Note: the PDK is modified. The flow below ran on IHP SG13G2 with a modified .lib file, in which the cells' delays, pin capacitances and power were randomly rescaled. The results are therefore not those of the original IHP SG13G2. The other PDK files (.lef, .gds, wire RC) are unchanged.

## config.mk

```make
export PLATFORM = ihp-sg13g2
export DESIGN_NAME = camera_stream_gen_flat
export DESIGN_NICKNAME = d
export VERILOG_FILES = /design/src/rtl/camera_stream_gen_if.sv /design/src/rtl/camera_stream_gen.sv /design/src/flat_wrapper.sv
export SDC_FILE = /design/constraint.sdc
export NUM_CORES = 1
export LEC_CHECK = 0
export BUFFER_PORTS_ARGS = -buffer_cell sg13g2_buf_4
export CORE_MARGIN = 20
export CORE_UTILIZATION = 42
export DETAILED_ROUTE_END_ITERATION = 8
export LIB_FILES = /design/modified/sg13g2_stdcell_typ_1p20V_25C.lib
export PLACE_DENSITY = 0.65
export SLEW_MARGIN = 20
export SYNTH_ARGS = -nofsm -noshare
export SYNTH_HDL_FRONTEND = slang
export SYNTH_SLANG_ARGS = --single-unit
```

## constraint.sdc

```tcl
create_clock -name clk -period 3.2 [get_ports clk]
set_input_delay 0 -clock clk [delete_from_list [all_inputs] [get_ports clk]]
set_output_delay 0 -clock clk [all_outputs]
set_load 0.02 [all_outputs]
```

## src/rtl/camera_stream_gen_if.sv

```systemverilog
// Camera emulator port bundle: frame request/seed in, DVP-style stream and status out.
// The master side is the emulator; the slave side is whatever requests frames and
// consumes the stream.
interface camera_stream_gen_if;
   logic       start;
   logic [7:0] seed;
   logic       camera_vsync;
   logic       camera_hsync;
   logic       camera_pclk;
   logic [7:0] camera_data;
   logic       busy;
   logic       frame_done;
   logic [7:0] frame_count;

   modport master (
      input  start, seed,
      output camera_vsync, camera_hsync, camera_pclk, camera_data,
      output busy, frame_done, frame_count
   );

   modport slave (
      output start, seed,
      input  camera_vsync, camera_hsync, camera_pclk, camera_data,
      input  busy, frame_done, frame_count
   );
endinterface

```

## src/rtl/camera_stream_gen.sv

```systemverilog
// On-chip camera emulator. Emits one JPEG-framed byte stream (FF D8, seeded
// payload, FF D9) per accepted start, on a free-running divided pixel clock.
//
// state   | meaning
// --------+-----------------------------------------------------------
// S_IDLE  | no frame; an accepted start arms the sequencer (busy=1)
// S_VSYNC | vsync at its active level for VSYNC_CYCLES pclk periods
// S_FRONT | vsync inactive, waiting FRONT_PORCH periods before line 0
// S_LINE  | hsync high, one payload byte per pclk period
// S_GAP   | hsync low, data 0x00 for LINE_GAP periods between lines
module camera_stream_gen #(
   parameter int PCLK_DIV       = 2,
   parameter int LINES          = 4,
   parameter int BYTES_PER_LINE = 16,
   parameter int VSYNC_CYCLES   = 8,
   parameter int FRONT_PORCH    = 4,
   parameter int LINE_GAP       = 4,
   parameter bit VSYNC_ACTIVE   = 1'b0
) (
   input  logic                  clk,
   input  logic                  reset,
   camera_stream_gen_if.master   cam
);

   localparam int N    = LINES * BYTES_PER_LINE;
   localparam int KW   = $clog2(N + 1);
   localparam int LW   = $clog2(LINES + 1);
   localparam int DW   = $clog2(PCLK_DIV + 1);
   localparam int PM0  = (VSYNC_CYCLES > FRONT_PORCH) ? VSYNC_CYCLES : FRONT_PORCH;
   localparam int PM1  = (BYTES_PER_LINE > LINE_GAP) ? BYTES_PER_LINE : LINE_GAP;
   localparam int PMAX = (PM0 > PM1) ? PM0 : PM1;
   localparam int PW   = $clog2(PMAX + 1);

   typedef enum logic [2:0] {
      S_IDLE,
      S_VSYNC,
      S_FRONT,
      S_LINE,
      S_GAP
   } state_t;

   state_t          state_q, state_d;
   logic [DW-1:0]   div_q;
   logic            pclk_q;
   logic [PW-1:0]   pcnt_q, pcnt_d;
   logic [LW-1:0]   line_q, line_d;
   logic [KW-1:0]   k_q, k_d;
   logic [7:0]      seed_q, seed_d;
   logic            busy_q, busy_d;
   logic            vsync_q, vsync_d;
   logic            hsync_q, hsync_d;
   logic [7:0]      data_q, data_d;
   logic            done_q, done_d;
   logic [7:0]      count_q, count_d;
   logic            fall_tick;

   // Byte k of the frame: SOI marker, seeded payload with 0xFF folded to 0x00, EOI marker.
   function automatic logic [7:0] frame_byte(input logic [KW-1:0] k, input logic [7:0] s);
      logic [7:0] p;
      p = s + 8'(k);
      if (k == KW'(0))          return 8'hFF;
      else if (k == KW'(1))     return 8'hD8;
      else if (k == KW'(N - 2)) return 8'hFF;
      else if (k == KW'(N - 1)) return 8'hD9;
      else if (p == 8'hFF)      return 8'h00;
      else                      return p;
   endfunction

   // The cycle in which pclk is about to be driven low paces the whole sequencer.
   assign fall_tick = (div_q == '0) && pclk_q;

   // Free-running pixel clock divider; toggles pclk every PCLK_DIV clk cycles.
   always_ff @(posedge clk or negedge reset) begin
      if (!reset) begin
         div_q  <= DW'(PCLK_DIV - 1);
         pclk_q <= 1'b0;
      end else if (div_q == '0) begin
         div_q  <= DW'(PCLK_DIV - 1);
         pclk_q <= ~pclk_q;
      end else begin
         div_q  <= div_q - DW'(1);
      end
   end

   // Sequencer and output registers.
   always_ff @(posedge clk or negedge reset) begin
      if (!reset) begin
         state_q <= S_IDLE;
         pcnt_q  <= '0;
         line_q  <= '0;
         k_q     <= '0;
         seed_q  <= 8'h00;
         busy_q  <= 1'b0;
         vsync_q <= ~VSYNC_ACTIVE;
         hsync_q <= 1'b0;
         data_q  <= 8'h00;
         done_q  <= 1'b0;
         count_q <= 8'h00;
      end else begin
         state_q <= state_d;
         pcnt_q  <= pcnt_d;
         line_q  <= line_d;
         k_q     <= k_d;
         seed_q  <= seed_d;
         busy_q  <= busy_d;
         vsync_q <= vsync_d;
         hsync_q <= hsync_d;
         data_q  <= data_d;
         done_q  <= done_d;
         count_q <= count_d;
      end
   end

   // Next state: every change except start acceptance waits for a fall tick, so the
   // receiver always sees stable data across the pclk rising edge.
   always_comb begin
      state_d = state_q;
      pcnt_d  = pcnt_q;
      line_d  = line_q;
      k_d     = k_q;
      seed_d  = seed_q;
      busy_d  = busy_q;
      vsync_d = vsync_q;
      hsync_d = hsync_q;
      data_d  = data_q;
      done_d  = 1'b0;
      count_d = count_q;

      case (state_q)
         S_IDLE: begin
            if (cam.start && !busy_q) begin
               busy_d = 1'b1;
               seed_d = cam.seed;
            end else if (busy_q && fall_tick) begin
               state_d = S_VSYNC;
               vsync_d = VSYNC_ACTIVE;
               pcnt_d  = PW'(VSYNC_CYCLES - 1);
               line_d  = LW'(LINES - 1);
               k_d     = '0;
            end
         end
         S_VSYNC: begin
            if (fall_tick) begin
               if (pcnt_q == '0) begin
                  state_d = S_FRONT;
                  vsync_d = ~VSYNC_ACTIVE;
                  pcnt_d  = PW'(FRONT_PORCH - 1);
               end else begin
                  pcnt_d  = pcnt_q - PW'(1);
               end
            end
         end
         S_FRONT: begin
            if (fall_tick) begin
               if (pcnt_q == '0) begin
                  state_d = S_LINE;
                  hsync_d = 1'b1;
                  data_d  = frame_byte(k_q, seed_q);
                  k_d     = k_q + KW'(1);
                  pcnt_d  = PW'(BYTES_PER_LINE - 1);
               end else begin
                  pcnt_d  = pcnt_q - PW'(1);
               end
            end
         end
         S_LINE: begin
            if (fall_tick) begin
               if (pcnt_q == '0) begin
                  state_d = S_GAP;
                  hsync_d = 1'b0;
                  data_d  = 8'h00;
                  pcnt_d  = PW'(LINE_GAP - 1);
               end else begin
                  data_d  = frame_byte(k_q, seed_q);
                  k_d     = k_q + KW'(1);
                  pcnt_d  = pcnt_q - PW'(1);
               end
            end
         end
         S_GAP: begin
            if (fall_tick) begin
               if (pcnt_q != '0) begin
                  pcnt_d  = pcnt_q - PW'(1);
               end else if (line_q == '0) begin
                  state_d = S_IDLE;
                  busy_d  = 1'b0;
                  done_d  = 1'b1;
                  count_d = count_q + 8'd1;
               end else begin
                  state_d = S_LINE;
                  line_d  = line_q - LW'(1);
                  hsync_d = 1'b1;
                  data_d  = frame_byte(k_q, seed_q);
                  k_d     = k_q + KW'(1);
                  pcnt_d  = PW'(BYTES_PER_LINE - 1);
               end
            end
         end
         default: begin
            state_d = S_IDLE;
         end
      endcase
   end

   assign cam.camera_pclk  = pclk_q;
   assign cam.camera_vsync = vsync_q;
   assign cam.camera_hsync = hsync_q;
   assign cam.camera_data  = data_q;
   assign cam.busy         = busy_q;
   assign cam.frame_done   = done_q;
   assign cam.frame_count  = count_q;

endmodule

```

## src/flat_wrapper.sv

```systemverilog
// flat-port wrapper written by rule: the top's interface ports become plain ports
module camera_stream_gen_flat 
#(
   parameter int PCLK_DIV       = 2,
   parameter int LINES          = 4,
   parameter int BYTES_PER_LINE = 16,
   parameter int VSYNC_CYCLES   = 8,
   parameter int FRONT_PORCH    = 4,
   parameter int LINE_GAP       = 4,
   parameter bit VSYNC_ACTIVE   = 1'b0
)
  (clk, reset, cam_start, cam_seed, cam_camera_vsync, cam_camera_hsync, cam_camera_pclk, cam_camera_data, cam_busy, cam_frame_done, cam_frame_count);
  camera_stream_gen_if cam_i ();
  input  logic clk;
  input  logic reset;
  input wire logic [$bits(cam_i.start)-1:0] cam_start;
  input wire logic [$bits(cam_i.seed)-1:0] cam_seed;
  output wire logic [$bits(cam_i.camera_vsync)-1:0] cam_camera_vsync;
  output wire logic [$bits(cam_i.camera_hsync)-1:0] cam_camera_hsync;
  output wire logic [$bits(cam_i.camera_pclk)-1:0] cam_camera_pclk;
  output wire logic [$bits(cam_i.camera_data)-1:0] cam_camera_data;
  output wire logic [$bits(cam_i.busy)-1:0] cam_busy;
  output wire logic [$bits(cam_i.frame_done)-1:0] cam_frame_done;
  output wire logic [$bits(cam_i.frame_count)-1:0] cam_frame_count;
  assign cam_i.start = cam_start;
  assign cam_i.seed = cam_seed;
  assign cam_camera_vsync = cam_i.camera_vsync;
  assign cam_camera_hsync = cam_i.camera_hsync;
  assign cam_camera_pclk = cam_i.camera_pclk;
  assign cam_camera_data = cam_i.camera_data;
  assign cam_busy = cam_i.busy;
  assign cam_frame_done = cam_i.frame_done;
  assign cam_frame_count = cam_i.frame_count;
  camera_stream_gen #(.PCLK_DIV(PCLK_DIV), .LINES(LINES), .BYTES_PER_LINE(BYTES_PER_LINE), .VSYNC_CYCLES(VSYNC_CYCLES), .FRONT_PORCH(FRONT_PORCH), .LINE_GAP(LINE_GAP), .VSYNC_ACTIVE(VSYNC_ACTIVE)) u_core (.clk(clk), .reset(reset), .cam(cam_i));
endmodule
```

## ihp-sg13g2_excerpts/config.mk

```make
# Some lines of ihp-sg13g2/config.mk
# A value set with ?= is a default, which the design's own settings replace.
export DONT_USE_CELLS += \
sg13g2_lgcp_1 \
sg13g2_sighold \
sg13g2_slgcp_1 \
sg13g2_dfrbp_2
export MIN_ROUTING_LAYER    ?= Metal2
export MAX_ROUTING_LAYER    ?= Metal5
```

## ihp-sg13g2_excerpts/tech.lef

```lef
# Some lines of ihp-sg13g2/lef/sg13g2_tech.lef
LAYER Metal2
  TYPE ROUTING ;
  DIRECTION VERTICAL ;
  PITCH 0.48 ;
  WIDTH 0.20 ;
END Metal2
LAYER Metal3
  TYPE ROUTING ;
  DIRECTION HORIZONTAL ;
  PITCH 0.42 ;
  WIDTH 0.20 ;
END Metal3
LAYER Metal4
  TYPE ROUTING ;
  DIRECTION VERTICAL ;
  PITCH 0.48 ;
  WIDTH 0.20 ;
END Metal4
LAYER Metal5
  TYPE ROUTING ;
  DIRECTION HORIZONTAL ;
  PITCH 0.42 ;
  WIDTH 0.20 ;
END Metal5
# Some lines of ihp-sg13g2/lef/sg13g2_stdcell.lef
SITE CoreSite
  CLASS CORE ;
  SIZE 0.48 BY 3.78 ;
END CoreSite
```

## ihp-sg13g2_excerpts/setRC.tcl

```tcl
# Some lines of ihp-sg13g2/setRC.tcl
# Resistance in kohm and capacitance in pF, per um of wire. Final timing uses extracted values instead.
set_layer_rc -layer Metal2 -resistance 2.53519E-03 -capacitance 1.69121E-04
set_layer_rc -layer Metal3 -resistance 1.54329E-03 -capacitance 1.82832E-04
set_layer_rc -layer Metal4 -resistance 6.31424E-04 -capacitance 1.66454E-04
set_layer_rc -layer Metal5 -resistance 6.84051E-04 -capacitance 8.57431E-05
set_wire_rc -signal -resistance 2.07259E-03 -capacitance 1.73072E-04
set_wire_rc -clock -resistance 2.48603E-03 -capacitance 1.44812E-04
```

## ihp-sg13g2_excerpts/modified/cells.lib

```liberty
/* modified .lib (not the original values) */
/* An excerpt, not the whole library; the values are the modified ones that the flow read. Cells:
   for some kinds of gate, the type with the most instances after synthesis (run 1). Some cells of
   the worst setup path after synthesis (run 1) are included. Some of that path's arcs have their
   delay table, with only the index points near the path's slews and loads. Where several tables fit
   an arc's edges, the slowest sets its delay; tables that set no delay on this path are left out.
   Further tables are examples, with their first few index points only. Everything else is left out.
   */
/* /design/modified/sg13g2_stdcell_typ_1p20V_25C.lib (modified) */
library (sg13g2_stdcell_typ_1p20V_25C) {
  delay_model : table_lookup;
  capacitive_load_unit (1,pf);
  leakage_power_unit : "1pW";
  time_unit : "1ns";
  voltage_unit : "1V";
  nom_voltage : 1.2;
  power_lut_template (POWER_7x7ds1) {
    variable_1 : input_transition_time;
    variable_2 : total_output_net_capacitance;
  }
  lu_table_template (TIMING_DELAY_7x7ds1) {
    variable_1 : input_net_transition;
    variable_2 : total_output_net_capacitance;
  }
  power_lut_template (passive_POWER_7x1ds1) {
    variable_1 : input_transition_time;
  }
  cell (sg13g2_a21oi_1) {
    area : 9.072;
    cell_leakage_power : 195.756;
    pin (Y) {
      direction : "output";
      function : "!((A1*A2)+B1)";
    }
    pin (A1) {
      direction : "input";
      capacitance : 0.00370712;
    }
    pin (A2) {
      direction : "input";
      capacitance : 0.00375087;
    }
    pin (B1) {
      direction : "input";
      capacitance : 0.0035403;
    }
  }
  cell (sg13g2_a221oi_1) {
    area : 14.5152;
    pin (Y) {
      direction : "output";
      function : "!((A1*A2)+(B1*B2)+C1)";
      timing () {
        related_pin : "A2";
        timing_sense : negative_unate;
        timing_type : combinational;
        when : "(A1 * B1 * !B2 * !C1)";
        cell_rise (TIMING_DELAY_7x7ds1) {
          index_1 ("0.0966, 0.174");
          index_2 ("0.001, 0.0234, 0.039");
          values ( \
            "0.200999, 0.472234, 0.657774", \
            "0.228758, 0.50385, 0.689685" \
          );
        }
      }
    }
    pin (A1) {
      direction : "input";
      capacitance : 0.00364886;
    }
    pin (A2) {
      direction : "input";
      capacitance : 0.00369304;
    }
    pin (B1) {
      direction : "input";
      capacitance : 0.00359717;
    }
    pin (B2) {
      direction : "input";
      capacitance : 0.00371533;
    }
    pin (C1) {
      direction : "input";
      capacitance : 0.00351276;
    }
  }
  cell (sg13g2_and2_1) {
    area : 9.072;
    cell_leakage_power : 273.844;
    pin (X) {
      direction : "output";
      function : "(A*B)";
    }
    pin (A) {
      direction : "input";
      capacitance : 0.00300022;
    }
    pin (B) {
      direction : "input";
      capacitance : 0.00299262;
    }
  }
  cell (sg13g2_and4_1) {
    area : 14.5152;
    pin (X) {
      direction : "output";
      function : "(A*B*C*D)";
      timing () {
        related_pin : "D";
        timing_sense : positive_unate;
        timing_type : combinational;
        cell_rise (TIMING_DELAY_7x7ds1) {
          index_1 ("0.0186, 0.0966");
          index_2 ("0.001, 0.0234");
          values ( \
            "0.192743, 0.307071", \
            "0.231314, 0.34617" \
          );
        }
      }
    }
    pin (A) {
      direction : "input";
      capacitance : 0.00279633;
    }
    pin (B) {
      direction : "input";
      capacitance : 0.00294503;
    }
    pin (C) {
      direction : "input";
      capacitance : 0.0029396;
    }
    pin (D) {
      direction : "input";
      capacitance : 0.002949;
    }
  }
  cell (sg13g2_buf_1) {
    area : 7.2576;
    cell_leakage_power : 276.896;
    pin (X) {
      direction : "output";
      function : "A";
      timing () {
        related_pin : "A";
        timing_sense : positive_unate;
        timing_type : combinational;
        cell_rise (TIMING_DELAY_7x7ds1) {
          index_1 ("0.0186, 0.0966, 0.174");
          index_2 ("0.001, 0.0234, 0.039");
          values ( \
            "0.0616291, 0.142991, 0.197025", \
            "0.102888, 0.185043, 0.239165", \
            "0.128697, 0.211766, 0.265785" \
          );
        }
      }
    }
    pin (A) {
      direction : "input";
      capacitance : 0.00228602;
    }
  }
  cell (sg13g2_dfrbpq_1) {
    area : 48.9888;
    cell_leakage_power : 709.617;
    pin (Q) {
      direction : "output";
      function : "IQ";
      timing () {
        related_pin : "CLK";
        timing_sense : non_unate;
        timing_type : rising_edge;
        cell_rise (TIMING_DELAY_7x7ds1) {
          index_1 ("0.0186, 0.0966");
          index_2 ("0.0234, 0.039");
          values ( \
            "0.265867, 0.317846", \
            "0.311642, 0.363761" \
          );
        }
      }
    }
    pin (CLK) {
      direction : "input";
      capacitance : 0.00324053;
      internal_power () {
        rise_power (passive_POWER_7x1ds1) {
          index_1 ("0.0186, 0.0966, 0.174");
          values ( \
            "0.0104945, 0.0101275, 0.0101526" \
          );
        }
      }
    }
    pin (D) {
      direction : "input";
      capacitance : 0.00166096;
    }
    pin (RESET_B) {
      direction : "input";
      capacitance : 0.00595139;
    }
    ff (IQ,IQN) {
      clear : "RESET_B'";
      clocked_on : "CLK";
      next_state : "D";
    }
  }
  cell (sg13g2_inv_1) {
    area : 5.4432;
    cell_leakage_power : 148.688;
    pin (Y) {
      direction : "output";
      function : "!(A)";
      timing () {
        related_pin : "A";
        timing_sense : negative_unate;
        timing_type : combinational;
        cell_rise (TIMING_DELAY_7x7ds1) {
          index_1 ("0.0186, 0.0966, 0.174");
          index_2 ("0.001, 0.0234");
          values ( \
            "0.0310527, 0.128194", \
            "0.0601484, 0.192342", \
            "0.0746835, 0.243155" \
          );
        }
      }
    }
    pin (A) {
      direction : "input";
      capacitance : 0.0025807;
    }
  }
  cell (sg13g2_mux2_1) {
    area : 18.144;
    cell_leakage_power : 448.337;
    pin (X) {
      direction : "output";
      function : "(!S*A0)+(S*A1)";
      timing () {
        related_pin : "A0";
        timing_sense : positive_unate;
        timing_type : combinational;
        cell_rise (TIMING_DELAY_7x7ds1) {
          index_1 ("0.0186, 0.0966, 0.174");
          index_2 ("0.001, 0.0234");
          values ( \
            "0.0816506, 0.154637", \
            "0.118354, 0.191684", \
            "0.14333, 0.217583" \
          );
        }
      }
    }
    pin (A0) {
      direction : "input";
      capacitance : 0.0030308;
    }
    pin (A1) {
      direction : "input";
      capacitance : 0.00314422;
    }
    pin (S) {
      direction : "input";
      capacitance : 0.00550484;
    }
  }
  cell (sg13g2_nand2_1) {
    area : 7.2576;
    cell_leakage_power : 119.431;
    pin (Y) {
      direction : "output";
      function : "!(A*B)";
      internal_power () {
        related_pin : "B";
        rise_power (POWER_7x7ds1) {
          index_1 ("0.0186, 0.0966, 0.174");
          index_2 ("0.001, 0.0234, 0.039");
          values ( \
            "0.0010358, 0.00111414, 0.00110104", \
            "0.000954796, 0.00104186, 0.00104462", \
            "0.00101657, 0.00100911, 0.00102882" \
          );
        }
      }
    }
    pin (A) {
      direction : "input";
      capacitance : 0.00265506;
    }
    pin (B) {
      direction : "input";
      capacitance : 0.00273987;
    }
  }
  cell (sg13g2_nand3_1) {
    area : 9.072;
    pin (Y) {
      direction : "output";
      function : "!(A*B*C)";
      timing () {
        related_pin : "A";
        timing_sense : negative_unate;
        timing_type : combinational;
        cell_fall (TIMING_DELAY_7x7ds1) {
          index_1 ("0.0966, 0.174");
          index_2 ("0.001, 0.0234, 0.039");
          values ( \
            "0.0770569, 0.24096, 0.344848", \
            "0.0950529, 0.280085, 0.386029" \
          );
        }
      }
    }
    pin (A) {
      direction : "input";
      capacitance : 0.00264939;
    }
    pin (B) {
      direction : "input";
      capacitance : 0.00276873;
    }
    pin (C) {
      direction : "input";
      capacitance : 0.00274084;
    }
  }
  cell (sg13g2_nor2_1) {
    area : 7.2576;
    cell_leakage_power : 173.31;
    pin (Y) {
      direction : "output";
      function : "!(A+B)";
    }
    pin (A) {
      direction : "input";
      capacitance : 0.00328393;
    }
    pin (B) {
      direction : "input";
      capacitance : 0.00315258;
    }
  }
  cell (sg13g2_nor3_2) {
    area : 16.3296;
    pin (Y) {
      direction : "output";
      function : "!(A+B+C)";
      timing () {
        related_pin : "A";
        timing_sense : negative_unate;
        timing_type : combinational;
        cell_rise (TIMING_DELAY_7x7ds1) {
          index_1 ("0.0186, 0.0966");
          index_2 ("0.001, 0.0468, 0.078");
          values ( \
            "0.068424, 0.269023, 0.403592", \
            "0.0929926, 0.295834, 0.43089" \
          );
        }
      }
    }
    pin (A) {
      direction : "input";
      capacitance : 0.00622047;
    }
    pin (B) {
      direction : "input";
      capacitance : 0.00621194;
    }
    pin (C) {
      direction : "input";
      capacitance : 0.0060176;
    }
  }
  cell (sg13g2_o21ai_1) {
    area : 9.072;
    cell_leakage_power : 177.296;
    pin (Y) {
      direction : "output";
      function : "!((A1+A2)*B1)";
      timing () {
        related_pin : "A1";
        timing_sense : negative_unate;
        timing_type : combinational;
        cell_fall (TIMING_DELAY_7x7ds1) {
          index_1 ("0.174, 0.3294");
          index_2 ("0.001, 0.0234");
          values ( \
            "0.116852, 0.268187", \
            "0.144911, 0.330914" \
          );
        }
      }
      internal_power () {
        related_pin : "B1";
        rise_power (POWER_7x7ds1) {
          index_1 ("0.0186, 0.0966, 0.174");
          index_2 ("0.001, 0.0234");
          values ( \
            "0.00127734, 0.0016647", \
            "0.00116167, 0.00148667", \
            "0.0012735, 0.00137757" \
          );
        }
      }
    }
    pin (A1) {
      direction : "input";
      capacitance : 0.00414701;
    }
    pin (A2) {
      direction : "input";
      capacitance : 0.00410894;
    }
    pin (B1) {
      direction : "input";
      capacitance : 0.00394784;
    }
  }
  cell (sg13g2_or2_1) {
    area : 9.072;
    cell_leakage_power : 206.811;
    pin (X) {
      direction : "output";
      function : "(A+B)";
      timing () {
        related_pin : "A";
        timing_sense : positive_unate;
        timing_type : combinational;
        cell_rise (TIMING_DELAY_7x7ds1) {
          index_1 ("0.0186, 0.0966");
          index_2 ("0.001, 0.0234");
          values ( \
            "0.0918777, 0.199416", \
            "0.152455, 0.260846" \
          );
        }
      }
    }
    pin (A) {
      direction : "input";
      capacitance : 0.00241938;
    }
    pin (B) {
      direction : "input";
      capacitance : 0.00225118;
    }
  }
  cell (sg13g2_xor2_1) {
    area : 14.5152;
    cell_leakage_power : 421.383;
    pin (X) {
      direction : "output";
      function : "(A^B)";
      timing () {
        related_pin : "A";
        timing_sense : non_unate;
        timing_type : combinational;
        cell_rise (TIMING_DELAY_7x7ds1) {
          index_1 ("0.0186, 0.0966, 0.174");
          index_2 ("0.001, 0.0234");
          values ( \
            "0.0640116, 0.207827", \
            "0.0952002, 0.243906", \
            "0.114287, 0.274277" \
          );
        }
      }
    }
    pin (A) {
      direction : "input";
      capacitance : 0.0064347;
    }
    pin (B) {
      direction : "input";
      capacitance : 0.00575188;
    }
  }
}
```

(results with the modified .lib)
======== Word level (Yosys, flattened, before mapping) ========
Index checks and enable logic that the tools add are counted.
word-level totals
  flip-flop bits (word level) ............. 49
cells by class
  reductions and logical operators ........ 26
  add/sub/neg operators ................... 6
  bitwise operators ....................... 2
  equal/unequal tests ..................... 24
  muxes and demuxes ....................... 72
operators by type and width
  kind                                                                      count
  8-bit 2-to-1 mux                                                          12
  7-bit 2-to-1 mux                                                          9
  3-bit 2-to-1 mux                                                          15
  5-bit 2-to-1 mux                                                          9
  7-bit one-hot mux with 4 select lines                                     1
  8-bit one-hot mux with 3 select lines                                     1
  2-bit by 1-bit inequality test with 1-bit output (second input constant)  11
  5-bit one-hot mux with 4 select lines                                     1
  10-bit AND reduction                                                      2
  1-bit 2-to-1 mux                                                          17
  3-bit one-hot mux with 5 select lines                                     1
  7-bit by 6-bit == test with 1-bit output (second input constant)          2
  7-bit AND reduction                                                       2
  5-bit AND reduction                                                       2
  8-bit by 1-bit adder with 8-bit output (second input constant)            1
  8-bit by 7-bit adder with 8-bit output                                    1
  8-bit == test (second input constant)                                     1
  2-bit inequality test (second input constant)                             4
  8-bit AND reduction                                                       1
  4-bit nonzero test                                                        2
  7-bit by 1-bit adder with 7-bit output (second input constant)            1
  7-bit by 1-bit == test with 1-bit output (second input constant)          1
  7-bit logical NOT                                                         1
  3-bit by 2-bit == test with 1-bit output (second input constant)          2
  other kinds (23)                                                          30

======== Logic depth before layout (Yosys ltp) ========
Gate-level depths: netlist (run 1).
  depth in word-level cells ............... 11
  depth in mapped cells ................... 9
  depth with buffers taken out ............ 7

======== Least setup slack after synthesis (run 1) ========
No wires, ideal clock.
  kind .................................... reg-to-reg
  start point ............................. register u_core.k_q[0]
  end point ............................... register u_core.data_q[0], in the netlist u_core.cam.camera_data[0]
  data required time ...................... 3.036 ns
  clock period less this slack ............ 1.859 ns
  cell stages (with the launch flop) ...... 8
  arrival time ............................ 1.695 ns
  path slack .............................. 1.341 ns
  library setup time ...................... 0.164 ns
  path through ............................ dfrbpq_1 > nand3_1 > a221oi_1 > nand3b_1 > and4_1 > nand2_1 > nor3_2 > o21ai_1
between the ends
  word-level cells in the longest chain between the ends .. 11
  elaborated cells on any way between the ends .. 19
RTL lines
  item                                     RTL line                  text
  start, declared                          camera_stream_gen.sv:47   logic [KW-1:0] k_q, k_d;
  start signal, assigned                   camera_stream_gen.sv:103  k_q <= k_d;
  8-bit by 7-bit adder with 8-bit output   camera_stream_gen.sv:60   p = s + 8'(k);
  8-bit == test                            camera_stream_gen.sv:65   else if (p == 8'hFF) return 8'h00;
  8-bit 2-to-1 mux                         camera_stream_gen.sv:65
  8-bit 2-to-1 mux                         camera_stream_gen.sv:64   else if (k == KW'(N - 1)) return 8'hD9;
  8-bit 2-to-1 mux                         camera_stream_gen.sv:63   else if (k == KW'(N - 2)) return 8'hFF;
  8-bit 2-to-1 mux                         camera_stream_gen.sv:62   else if (k == KW'(1)) return 8'hD8;
  8-bit 2-to-1 mux *                       camera_stream_gen.sv:61   if (k == KW'(0)) return 8'hFF;
  8-bit 2-to-1 mux                         camera_stream_gen.sv:184  end else if (line_q == '0) begin
  8-bit 2-to-1 mux                         camera_stream_gen.sv:182  if (pcnt_q != '0) begin
  8-bit 2-to-1 mux                         camera_stream_gen.sv:181  if (fall_tick) begin
  8-bit one-hot mux with 3 select lines *  camera_stream_gen.sv:129  case (state_q)
  end signal, assigned                     camera_stream_gen.sv:108  data_q <= data_d;
  end, declared                            camera_stream_gen.sv:52   logic [7:0] data_q, data_d;
Every way passes the cells marked *; elsewhere a longest branch is shown, timed or not. The select of a mux whose other input is x is not followed.
A chain may end at the register's enable or synchronous reset.

======== Final worst setup path (run 1) ========
  start point ............................. register u_core.k_q[0]
  end point ............................... register u_core.data_q[6], in the netlist u_core.cam.camera_data[6]
The elaborated chain is that of the path after synthesis.

======== Cells and area after synthesis (run 1), for the excerpt's cell types ========
cells by type
  library cell      count  area (µm²)
  dfrbpq_1          49     2,400.5
  o21ai_1           39     353.8
  nand2_1           30     217.7
  nand3_1           23     208.7
  nor2_1            22     159.7
  inv_1             18     98.0
  a21oi_1           17     154.2
  xor2_1            15     217.7
  mux2_1            8      145.2
  and2_1            8      72.6
  buf_1             8      58.1
  or2_1             7      63.5
  a221oi_1          4      58.1
  nor3_2            1      16.3
  and4_1            1      14.5
  other types (18)  92     1,086.5
  all cells         342    5,324.9

======== Slew, load and delay along the worst setup path after synthesis (run 1) ========
No wires, ideal clock.
start of the path
  kind .................................... reg-to-reg
  launch clock arrival .................... 0.0000 ns
arc by arc
  library cell  arc       transitions   slew at the input (ns)  output load (pF)  arc delay (ns)  output arrival (ns)
  dfrbpq_1      CLK -> Q  rise -> rise  0.0000                  0.0253            0.2613          0.2613
  nand3_1       A -> Y    rise -> fall  0.1330                  0.0110            0.1628          0.4242
  a221oi_1      A2 -> Y   fall -> rise  0.1419                  0.0180            0.4247          0.8488
  nand3b_1      A_N -> Y  rise -> rise  0.3938                  0.0030            0.1714          1.0202
  and4_1        D -> X    rise -> rise  0.0459                  0.0054            0.2286          1.2488
  nand2_1       A -> Y    rise -> fall  0.0676                  0.0103            0.0982          1.3470
  nor3_2        A -> Y    fall -> rise  0.0851                  0.0298            0.2168          1.5639
  o21ai_1       A1 -> Y   rise -> fall  0.2263                  0.0017            0.1312          1.6951
end of the path
  arrival time ............................ 1.6951 ns
  data required time ...................... 3.0364 ns
  path slack .............................. 1.3414 ns

(results with the modified .lib)
==> impl_metrics.yaml, run 1 <==
status:
  outcome: "finished, final reports clean"
floorplan:
  tap_cells: 0
  rows: 29
  start_util: 0.433
  core_sq_um: 12300
  die_area_sq_um: 23300
  ioPinCount: 32
  die_height_um: 153
  dieWidth_um: 153
worst_setup_path:
  worst-endpoint-required_ns: 3.35
  cp_data_arrival_time_ns: 2.38
  path_cells: "nand3_1 > a221oi_1 > nor2_1 > a221oi_1 > nor3_1 > nor3_2 > o21ai_1"
  reg2reg_to: "u_core.cam.camera_data[6]"
  slowest_delay_ns: 0.54
  cp_max_fo: 7
  critical_path_buf_inv_count: 0
  reg2reg_depth: 7
  r2r-start: "u_core.k_q[0]"
  startpoint_type: "register"
  crit_top_cell: "a221oi_1"
  path_class: "register to register"
  r2r_slack_ns: 0.97
  cp_slowest_cell: "a221oi_1"
  cp-end-kind: "register"
  cp_top_family: "compound AO/OA/AOI/OAI gates"
clock_tree:
  cts-hold-fix-buffers: 10
  insertion_delay_ns: 0.30
  numCtsBuffers: 9
  cts_root_buf: "buf_4"
  post_cts_resized: 0
  htree_levels: 3
  cts_buffer_depth: 2
  cts_tree: "done"
  cts.sinks: 49
  clk_pin_slew_worst_paths_ns: 0.07
  cts_setup_buffers: 0
yosys:
  synth.avg_cell_area_sq_um: 15.6
  synth-seq-cells: 49
  syn_area_sq_um: 5330
  ys_seq_area_frac: 0.451
  syn-num-nets: 353
  synth_cell_type_count: 33
  yosysWarnings: 1
  netlist_instances: 342
global_route:
  gr-usage-metal2: 0.138
  grtUsagemetal4: 0
  grt_usage: 0.0539
  antenna_found_initial: 0
  grt_max_degree: 9
  grt_pass1_wl_um: 14700
  grt-busiest-layer: "Metal2"
  overflow: 0
  metal3_usage: 0.0841
  grt_pass1_vias: 2398
route:
  ant_nets: 0
  dr.pass1.iters: 4
  num_vias: 2480
  routed_via_density: 6.23
  routed_wl_um: 9000
  drt_iter0_markers: 109
  post_drt_wl_per_cell_um: 22.6
  drc: 0
place:
  hpwl_um: 7020
  place.gp.congestion: 0.485
  io_buffers: 31
  preCtsSetupSlack_ns: 0.991
layout:
  final_nets: 404
  nFillCells: 718
  area.growth.synth_to_final_pct: 14.7
  antenna_cells: 0
  final_common_cell: "dfrbpq_1"
  layout-drive-gt1-share: 0.131
  layout_common_cells: "49 x dfrbpq_1, 47 x buf_4, 39 x o21ai_1"
pwr:
  p_comb_frac: 0.019
  intPower_w: 0.000898
  clkPwrFrac: 0.259
  total_power_w: 0.00107
  vdd_drop_max_v: 0.00149
  switching_share: 0.158
  p_sw_w: 0.000168
  power_leakage_nw: 1060
  pwr-share-seq: 0.722
  p_per_area_nw_per_um2: 175
hold_path:
  hp-class: "register to register"
  hold_depth: 1
  whs_endpoint: "u_core.div_q[1]"
  hold_path.startpoint: "u_core.div_q[0]"
flow_run:
  max-cap-violations: 0
sta:
  setup_viol: 0
  drv_fanout: 0
  slew_headroom: 0.746
  clock_skew_ns: 0.00838
  hold_viol: 0
  drv_slew: 0
  worst_slack_ns: 0.968
  rsz0062_at_grt: "false"
  tns_ns: 0
  fmax_mhz: 448
  fin_crit_sh: 0.698
  fin_crit_ns: 2.23
  tightest_slew_ns: 0.638
-- flip-flops by register name, summed over array words and instances (netlist names) --
signal / flops
u_core.cam.frame_done: 1
u_core.cam.busy: 1
u_core.cam.camera_vsync: 1
u_core.cam.frame_count: 8
u_core.k_q: 7
u_core.seed_q: 8
u_core.pcnt_q: 5
u_core.div_q: 2
u_core.line_q: 3
u_core.state_q: 3
u_core.cam.camera_pclk: 1
u_core.cam.camera_data: 8
u_core.cam.camera_hsync: 1
-- Yosys cell counts, drive strengths merged --
| cell type | number | area, sq um |
|---|---|---|
| nand2 | 30 | 218 |
| a21o | 6 | 76.2 |
| nor3 | 16 | 152 |
| or4 | 1 | 14.5 |
| nor4 | 6 | 87.1 |
| dfrbpq | 49 | 2400 |
| or2 | 7 | 63.5 |
| nand3 | 23 | 209 |
| mux2 | 8 | 145 |
| o21ai | 39 | 354 |
| nor2b | 7 | 63.5 |
| inv | 18 | 98.0 |
| nand2b | 3 | 27.2 |
| a21oi | 18 | 169 |
| or3 | 2 | 27.2 |
| buf | 19 | 194 |
| nand3b | 7 | 88.9 |
| and2 | 8 | 72.6 |
| a221oi | 4 | 58.1 |
| and4 | 1 | 14.5 |
| a22oi | 9 | 97.6 |
| nor2 | 22 | 160 |
| and3 | 7 | 88.9 |
| xnor2 | 12 | 174 |
| nand4 | 5 | 54.4 |
| xor2 | 15 | 218 |
-- final cells by class --
type | instances | area, sq um | share of cell area
flip-flops and latches | 49 | 2400 | 0.393
multi-input cells | 256 | 2630 | 0.431
inverters | 18 | 98.0 | 0.0160
clock buffers | 16 | 232 | 0.0380
repair buffers | 59 | 744 | 0.122
-- per-layer routing --
layer	wire, um	up-vias	share of wire
Metal3	4100	37	0.45
Metal2	4740	1100	0.53
Metal1	-	1343	-
Metal5	0	-	0
Metal4	163	0	0.018
-- per-stage QoR --
| step | instance area [sq um] | util | hold WS (ns) | cells |
|---|---|---|---|---|
| detailed placement | 5710 | 0.464 | 0.225 | 372 |
| CTS | 6110 | 0.496 | 0.344 | 398 |
| global route | 6110 | 0.496 | 0.351 | 398 |
| finish | 6110 | 0.496 | 0.338 | 398 |
| global placement | 5710 | 0.464 | 0.225 | 372 |
| floorplan | 5330 | - | 0.116 | 342 |
-- cells by family after synthesis --
group,after synthesis,share of synthesized area
mux,8,0.0273
buf+inv,37,0.0549
xor+xnor,27,0.0736
simple gates,145,0.252
flops,49,0.451
compound gates,76,0.142
-- worst max-delay path by stage --
| stage | cells past startpoint | to | start |
|---|---|---|---|
| 3_5_place_dp | 7 | u_core.cam.camera_data[6] | u_core.k_q[0] |
| 3_3_place_gp | 8 | u_core.cam.camera_data[2] | u_core.seed_q[2] |
| 5_1_grt | 7 | u_core.cam.camera_data[2] | u_core.k_q[0] |
| 6_report | 7 | u_core.cam.camera_data[6] | u_core.k_q[0] |
| 2_1_floorplan | 7 | u_core.cam.camera_data[0] | u_core.k_q[0] |
| 4_1_cts | 7 | u_core.cam.camera_data[6] | u_core.k_q[0] |
-- power by group through the flow --
stage	clock network, W	registers (W)	logic (W)
3_5_place_dp	0	0.000786	0.0000151
4_1_cts	0.000282	0.000770	0.0000205
6_report	0.000276	0.000771	0.0000200
5_1_grt	0.000306	0.000769	0.0000220
3_3_place_gp	0	0.000786	0.0000150
2_1_floorplan	0	0.000787	0.0000000720
No activity file was read; power rests on OpenSTA's default activity.
==> run 2, diff against run 1 <==
- clock period: 3.2 -> 2.3 ns (I/O delays scaled with it)
(results with the modified .lib)
==> impl_metrics.yaml, run 2 (synthesis gave the netlist of run 1 again) <==
sta:
  tns_ns: 0
  hold_viol: 0
  rsz0062_at_grt: "false"
  fmax_mhz: 470
  slew_headroom: 0.836
  clock_skew_ns: 0.00551
  setup_viol: 0
  fin_crit_ns: 2.13
  tightest_slew_ns: 0.411
  drv_slew: 0
  fin_crit_sh: 0.925
  drv_fanout: 0
floorplan:
  rows: 29
  ioPinCount: 32
  tap_cells: 0
  dieWidth_um: 153
  die_height_um: 153
  core_sq_um: 12300
  start_util: 0.433
  die_area_sq_um: 23300
worst_setup_path:
  cp-end-kind: "register"
  worst-endpoint-required_ns: 2.46
  cp_data_arrival_time_ns: 2.29
  path_class: "register to register"
  cp_max_fo: 7
  startpoint_type: "register"
global_route:
  grt_max_degree: 9
  overflow: 0
  grt_pass1_vias: 2474
  antenna_found_initial: 0
  grt_pass1_wl_um: 14600
  grt_usage: 0.0537
pwr:
  p_sw_w: 0.000224
  intPower_w: 0.00125
  pwr-share-seq: 0.728
  p_comb_frac: 0.019
  switching_share: 0.152
  p_per_area_nw_per_um2: 237
  clkPwrFrac: 0.253
  vdd_drop_max_v: 0.00281
  power_leakage_nw: 1030
clock_tree:
  cts_tree: "done"
  numCtsBuffers: 9
  post_cts_resized: 0
  htree_levels: 3
  insertion_delay_ns: 0.31
  cts_root_buf: "buf_4"
  clk_pin_slew_worst_paths_ns: 0.07
  cts.sinks: 49
  cts_buffer_depth: 2
place:
  hpwl_um: 7160
  place.gp.congestion: 0.486
  io_buffers: 31
flow_run:
  max-cap-violations: 0
route:
  dr.pass1.iters: 4
  post_drt_wl_per_cell_um: 22.0
  ant_nets: 0
  drt_iter0_markers: 123
  routed_via_density: 6.02
  routed_wl_um: 9050
  drc: 0
  num_vias: 2473
layout:
  fin_util: 0.505
  layout_common_cells: "49 x dfrbpq_1, 47 x buf_4, 39 x o21ai_1"
  antenna_cells: 0
  area.growth.synth_to_final_pct: 16.8
  layout-drive-gt1-share: 0.129
  final_nets: 417
  final_common_cell: "dfrbpq_1"
status:
  outcome: "finished, final reports clean"
hold_path:
  hp-class: "register to register"
run 2: cell count changes in the layout (fill, tap and decap cells not counted), sizes merged:
cell  previous run  this run
buf             65        78
run 2: cell type report:
class / count / area, sq um
fillers: 729 / 6090
multi-input cells: 256 / 2630
flip-flops and latches: 49 / 2400
repair buffers: 72 / 855
clock buffers: 16 / 232
inverters: 18 / 98.0
run 2: final timing paths:
| kind | start | slack (ns) | end | cells past startpoint |
|---|---|---|---|---|
| min in group asynchronous | reset | 0.42 | u_core.cam.camera_vsync | 2 |
| hold / removal | u_core.div_q[1] | 0.34 | u_core.div_q[1] | 1 |
| max in group asynchronous | reset | 1.14 | u_core.cam.camera_data[7] | 4 |
| setup reg to reg | u_core.k_q[0] | 0.17 | u_core.cam.camera_data[0] | 8 |
| hold reg to reg | u_core.div_q[1] | 0.34 | u_core.div_q[1] | 1 |
| setup / recovery | u_core.k_q[0] | 0.17 | u_core.cam.camera_data[0] | 8 |
run 2: critical path, cell delays in order, from the launching register on:
cell      delay, ns
dfrbpq_1       0.33
a21oi_1        0.21
a221oi_1       0.44
xnor2_1        0.20
o21ai_1        0.18
nand4_1        0.24
nor3_2         0.16
buf_8          0.14
o21ai_1        0.08
run 2: metrics by stage:
step                      power [W]  instance area, sq um  setup WS (ns)  instances  hold slack (ns)
after floorplan             0.00109                  5330          0.441        342            0.116
after global placement      0.00112                  5780          0.253        382            0.226
after detailed placement    0.00112                  5780          0.126        382            0.225
after CTS                   0.00149                  6180          0.101        408            0.342
after global routing        0.00152                  6220         0.0770        411            0.352
final                       0.00147                  6220          0.172        411            0.337
run 2: timing repair:
action,in CTS,in global routing
hold buffers,10,0
endpoints found under the hold margin,14,0
endpoints found under the setup margin,0,8
setup buffers,0,3
run 2: power groups by stage:
stage / combinational, W / clock (W) / sequential, W
4_1_cts: 0.0000292 / 0.000385 / 0.00107
6_report: 0.0000284 / 0.000373 / 0.00107
3_3_place_gp: 0.0000215 / 0 / 0.00109
3_5_place_dp: 0.0000216 / 0 / 0.00109
2_1_floorplan: 0.0000000720 / 0 / 0.00109
5_1_grt: 0.0000314 / 0.000414 / 0.00107
run 2: layer usage:
layer / vias to the layer above / global-route usage / wire, um
Metal1: 1365 / - / -
Metal2: 1079 / 0.131 / 4760
Metal3: 29 / 0.0887 / 4180
Metal4: 0 / 0.000391 / 108
Metal5: - / 0 / 0
==> run 3, diff against run 2 <==
==> constraint.sdc (replaced) <==
create_clock -name clk -period 2.3 [get_ports clk]
set_input_delay 0.345 -clock clk [delete_from_list [all_inputs] [get_ports clk]]
set_output_delay 0.345 -clock clk [all_outputs]
set_load 0.02 [all_outputs]
(results with the modified .lib)
==> impl_metrics.yaml, run 3 (synthesis gave the netlist of run 1 again) <==
pwr:
  power_leakage_nw: 1070
  vdd_drop_max_v: 0.00308
  p_per_area_nw_per_um2: 242
clock_tree:
  post_cts_resized: 0
  cts_tree: "done"
  cts_root_buf: "buf_4"
  clk_pin_slew_worst_paths_ns: 0.07
  insertion_delay_ns: 0.30
  cts_buffer_depth: 2
  cts-hold-fix-buffers: 0
  numCtsBuffers: 9
  cts.sinks: 49
  htree_levels: 3
floorplan:
  core_sq_um: 12300
  rows: 29
  start_util: 0.433
  tap_cells: 0
  die_height_um: 153
  die_area_sq_um: 23300
  dieWidth_um: 153
  ioPinCount: 32
sta:
  fmax_mhz: 470
  slew_headroom: 0.843
  setup_viol: 0
  fin_crit_ns: 2.13
  drv_fanout: 0
  drv_slew: 0
  clock_skew_ns: 0.00624
  worst_slack_ns: 0.174
  fin_crit_sh: 0.924
  tightest_slew_ns: 0.393
  hold_ws_ns: 0.256
  hold_viol: 0
layout:
  area.growth.synth_to_final_pct: 13.5
  nFillCells: 712
  final_nets: 407
  layout_common_cells: "49 x dfrbpq_1, 47 x buf_4, 39 x o21ai_1"
  layout-drive-gt1-share: 0.135
  multi_input_area_sq_um: 2630
  area.sequential_sq_um: 2400
  final_common_cell: "dfrbpq_1"
  antenna_cells: 0
worst_setup_path:
  cp_top_family: "compound AO/OA/AOI/OAI gates"
  worst-endpoint-required_ns: 2.44
  cp-end-kind: "register"
  path_class: "register to register"
  cp_data_arrival_time_ns: 2.27
  path_cells: "a21oi_1 > a221oi_1 > xnor2_1 > o21ai_1 > nand4_1 > nor3_2 > o21ai_1"
  critical_path_buf_inv_count: 0
  cp.depth: 7
  cp_slowest_cell: "a221oi_1"
  startpoint_type: "register"
  cp_max_fo: 7
  slowest_delay_ns: 0.42
  crit_top_cell: "o21ai_1"
  reg2reg_depth: 7
route:
  post_drt_wl_per_cell_um: 22.1
  num_vias: 2480
  routed_wl_um: 8870
  ant_nets: 0
  drc: 0
  drt_iter0_markers: 172
  dr.pass1.iters: 4
  routed_via_density: 6.18
place:
  place.gp.congestion: 0.485
  preCtsSetupSlack_ns: 0.116
  hpwl_um: 7040
  io_buffers: 31
global_route:
  grt_max_degree: 9
  overflow: 0
  antenna_found_initial: 0
  grt_pass1_wl_um: 14600
  grt_usage: 0.0528
  grt_pass1_vias: 2500
status:
  outcome: "finished, final reports clean"
hold_path:
  hold_depth: 2
  hp-class: "input port to register"
flow_run:
  max-cap-violations: 0
[run 3: stage by stage]
step | power [W] | cell area (sq um) | TNS [ns] | instances | util
after floorplan | 0.00109 | 5330 | 0 | 342 | -
after global placement | 0.00111 | 5780 | 0 | 381 | 0.469
after detailed placement | 0.00112 | 5780 | 0 | 381 | 0.469
after CTS | 0.00148 | 6010 | 0 | 397 | 0.488
after global routing | 0.00150 | 6040 | -0.0163 | 401 | 0.491
final | 0.00146 | 6040 | 0 | 401 | 0.491
[run 3: final cells by class]
class	count	share of cell area
clock buffer	16	0.0384
multi-input combinational	256	0.436
inverter	18	0.0162
sequential	49	0.397
timing repair buffer	62	0.112
[run 3: final timing paths]
| check | start | endpoint | slack (ns) |
|---|---|---|---|
| max | u_core.k_q[0] | u_core.cam.camera_data[6] | 0.17 |
| min | cam_seed[2] | u_core.seed_q[2] | 0.26 |
| max reg2reg | u_core.k_q[0] | u_core.cam.camera_data[6] | 0.17 |
| min reg2reg | u_core.div_q[0] | u_core.div_q[1] | 0.34 |
| max in group asynchronous | reset | u_core.cam.frame_count[4] | 1.32 |
| min in group asynchronous | reset | u_core.k_q[3] | 0.30 |
[run 3: power breakdown]
part / total, W / switching (W) / internal, W
combinational: 0.0000207 / 0.0000140 / 0.00000659
sequential: 0.00107 / 0 / 0.00107
clock: 0.000367 / 0.000202 / 0.000164
[run 3: per-layer routing]
layer   up-vias  routed length, um  global-route usage
Metal1     1340                  -                   -
Metal2     1096               4430               0.127
Metal3       44               4200              0.0887
Metal4        0                240                   0
Metal5        -                  0                   0
[run 3: worst reg2reg max path, stage by stage (launching register included)]
cell      delay (ns)
dfrbpq_1        0.32
a21oi_1         0.21
a221oi_1        0.42
xnor2_1         0.19
o21ai_1         0.15
nand4_1         0.23
nor3_2          0.28
o21ai_1         0.16
[run 3: what timing repair did]
action	4_1_cts	5_1_grt
endpoints found under the setup margin	0	8
endpoints found under the hold margin	0	0
setup buffers	0	4
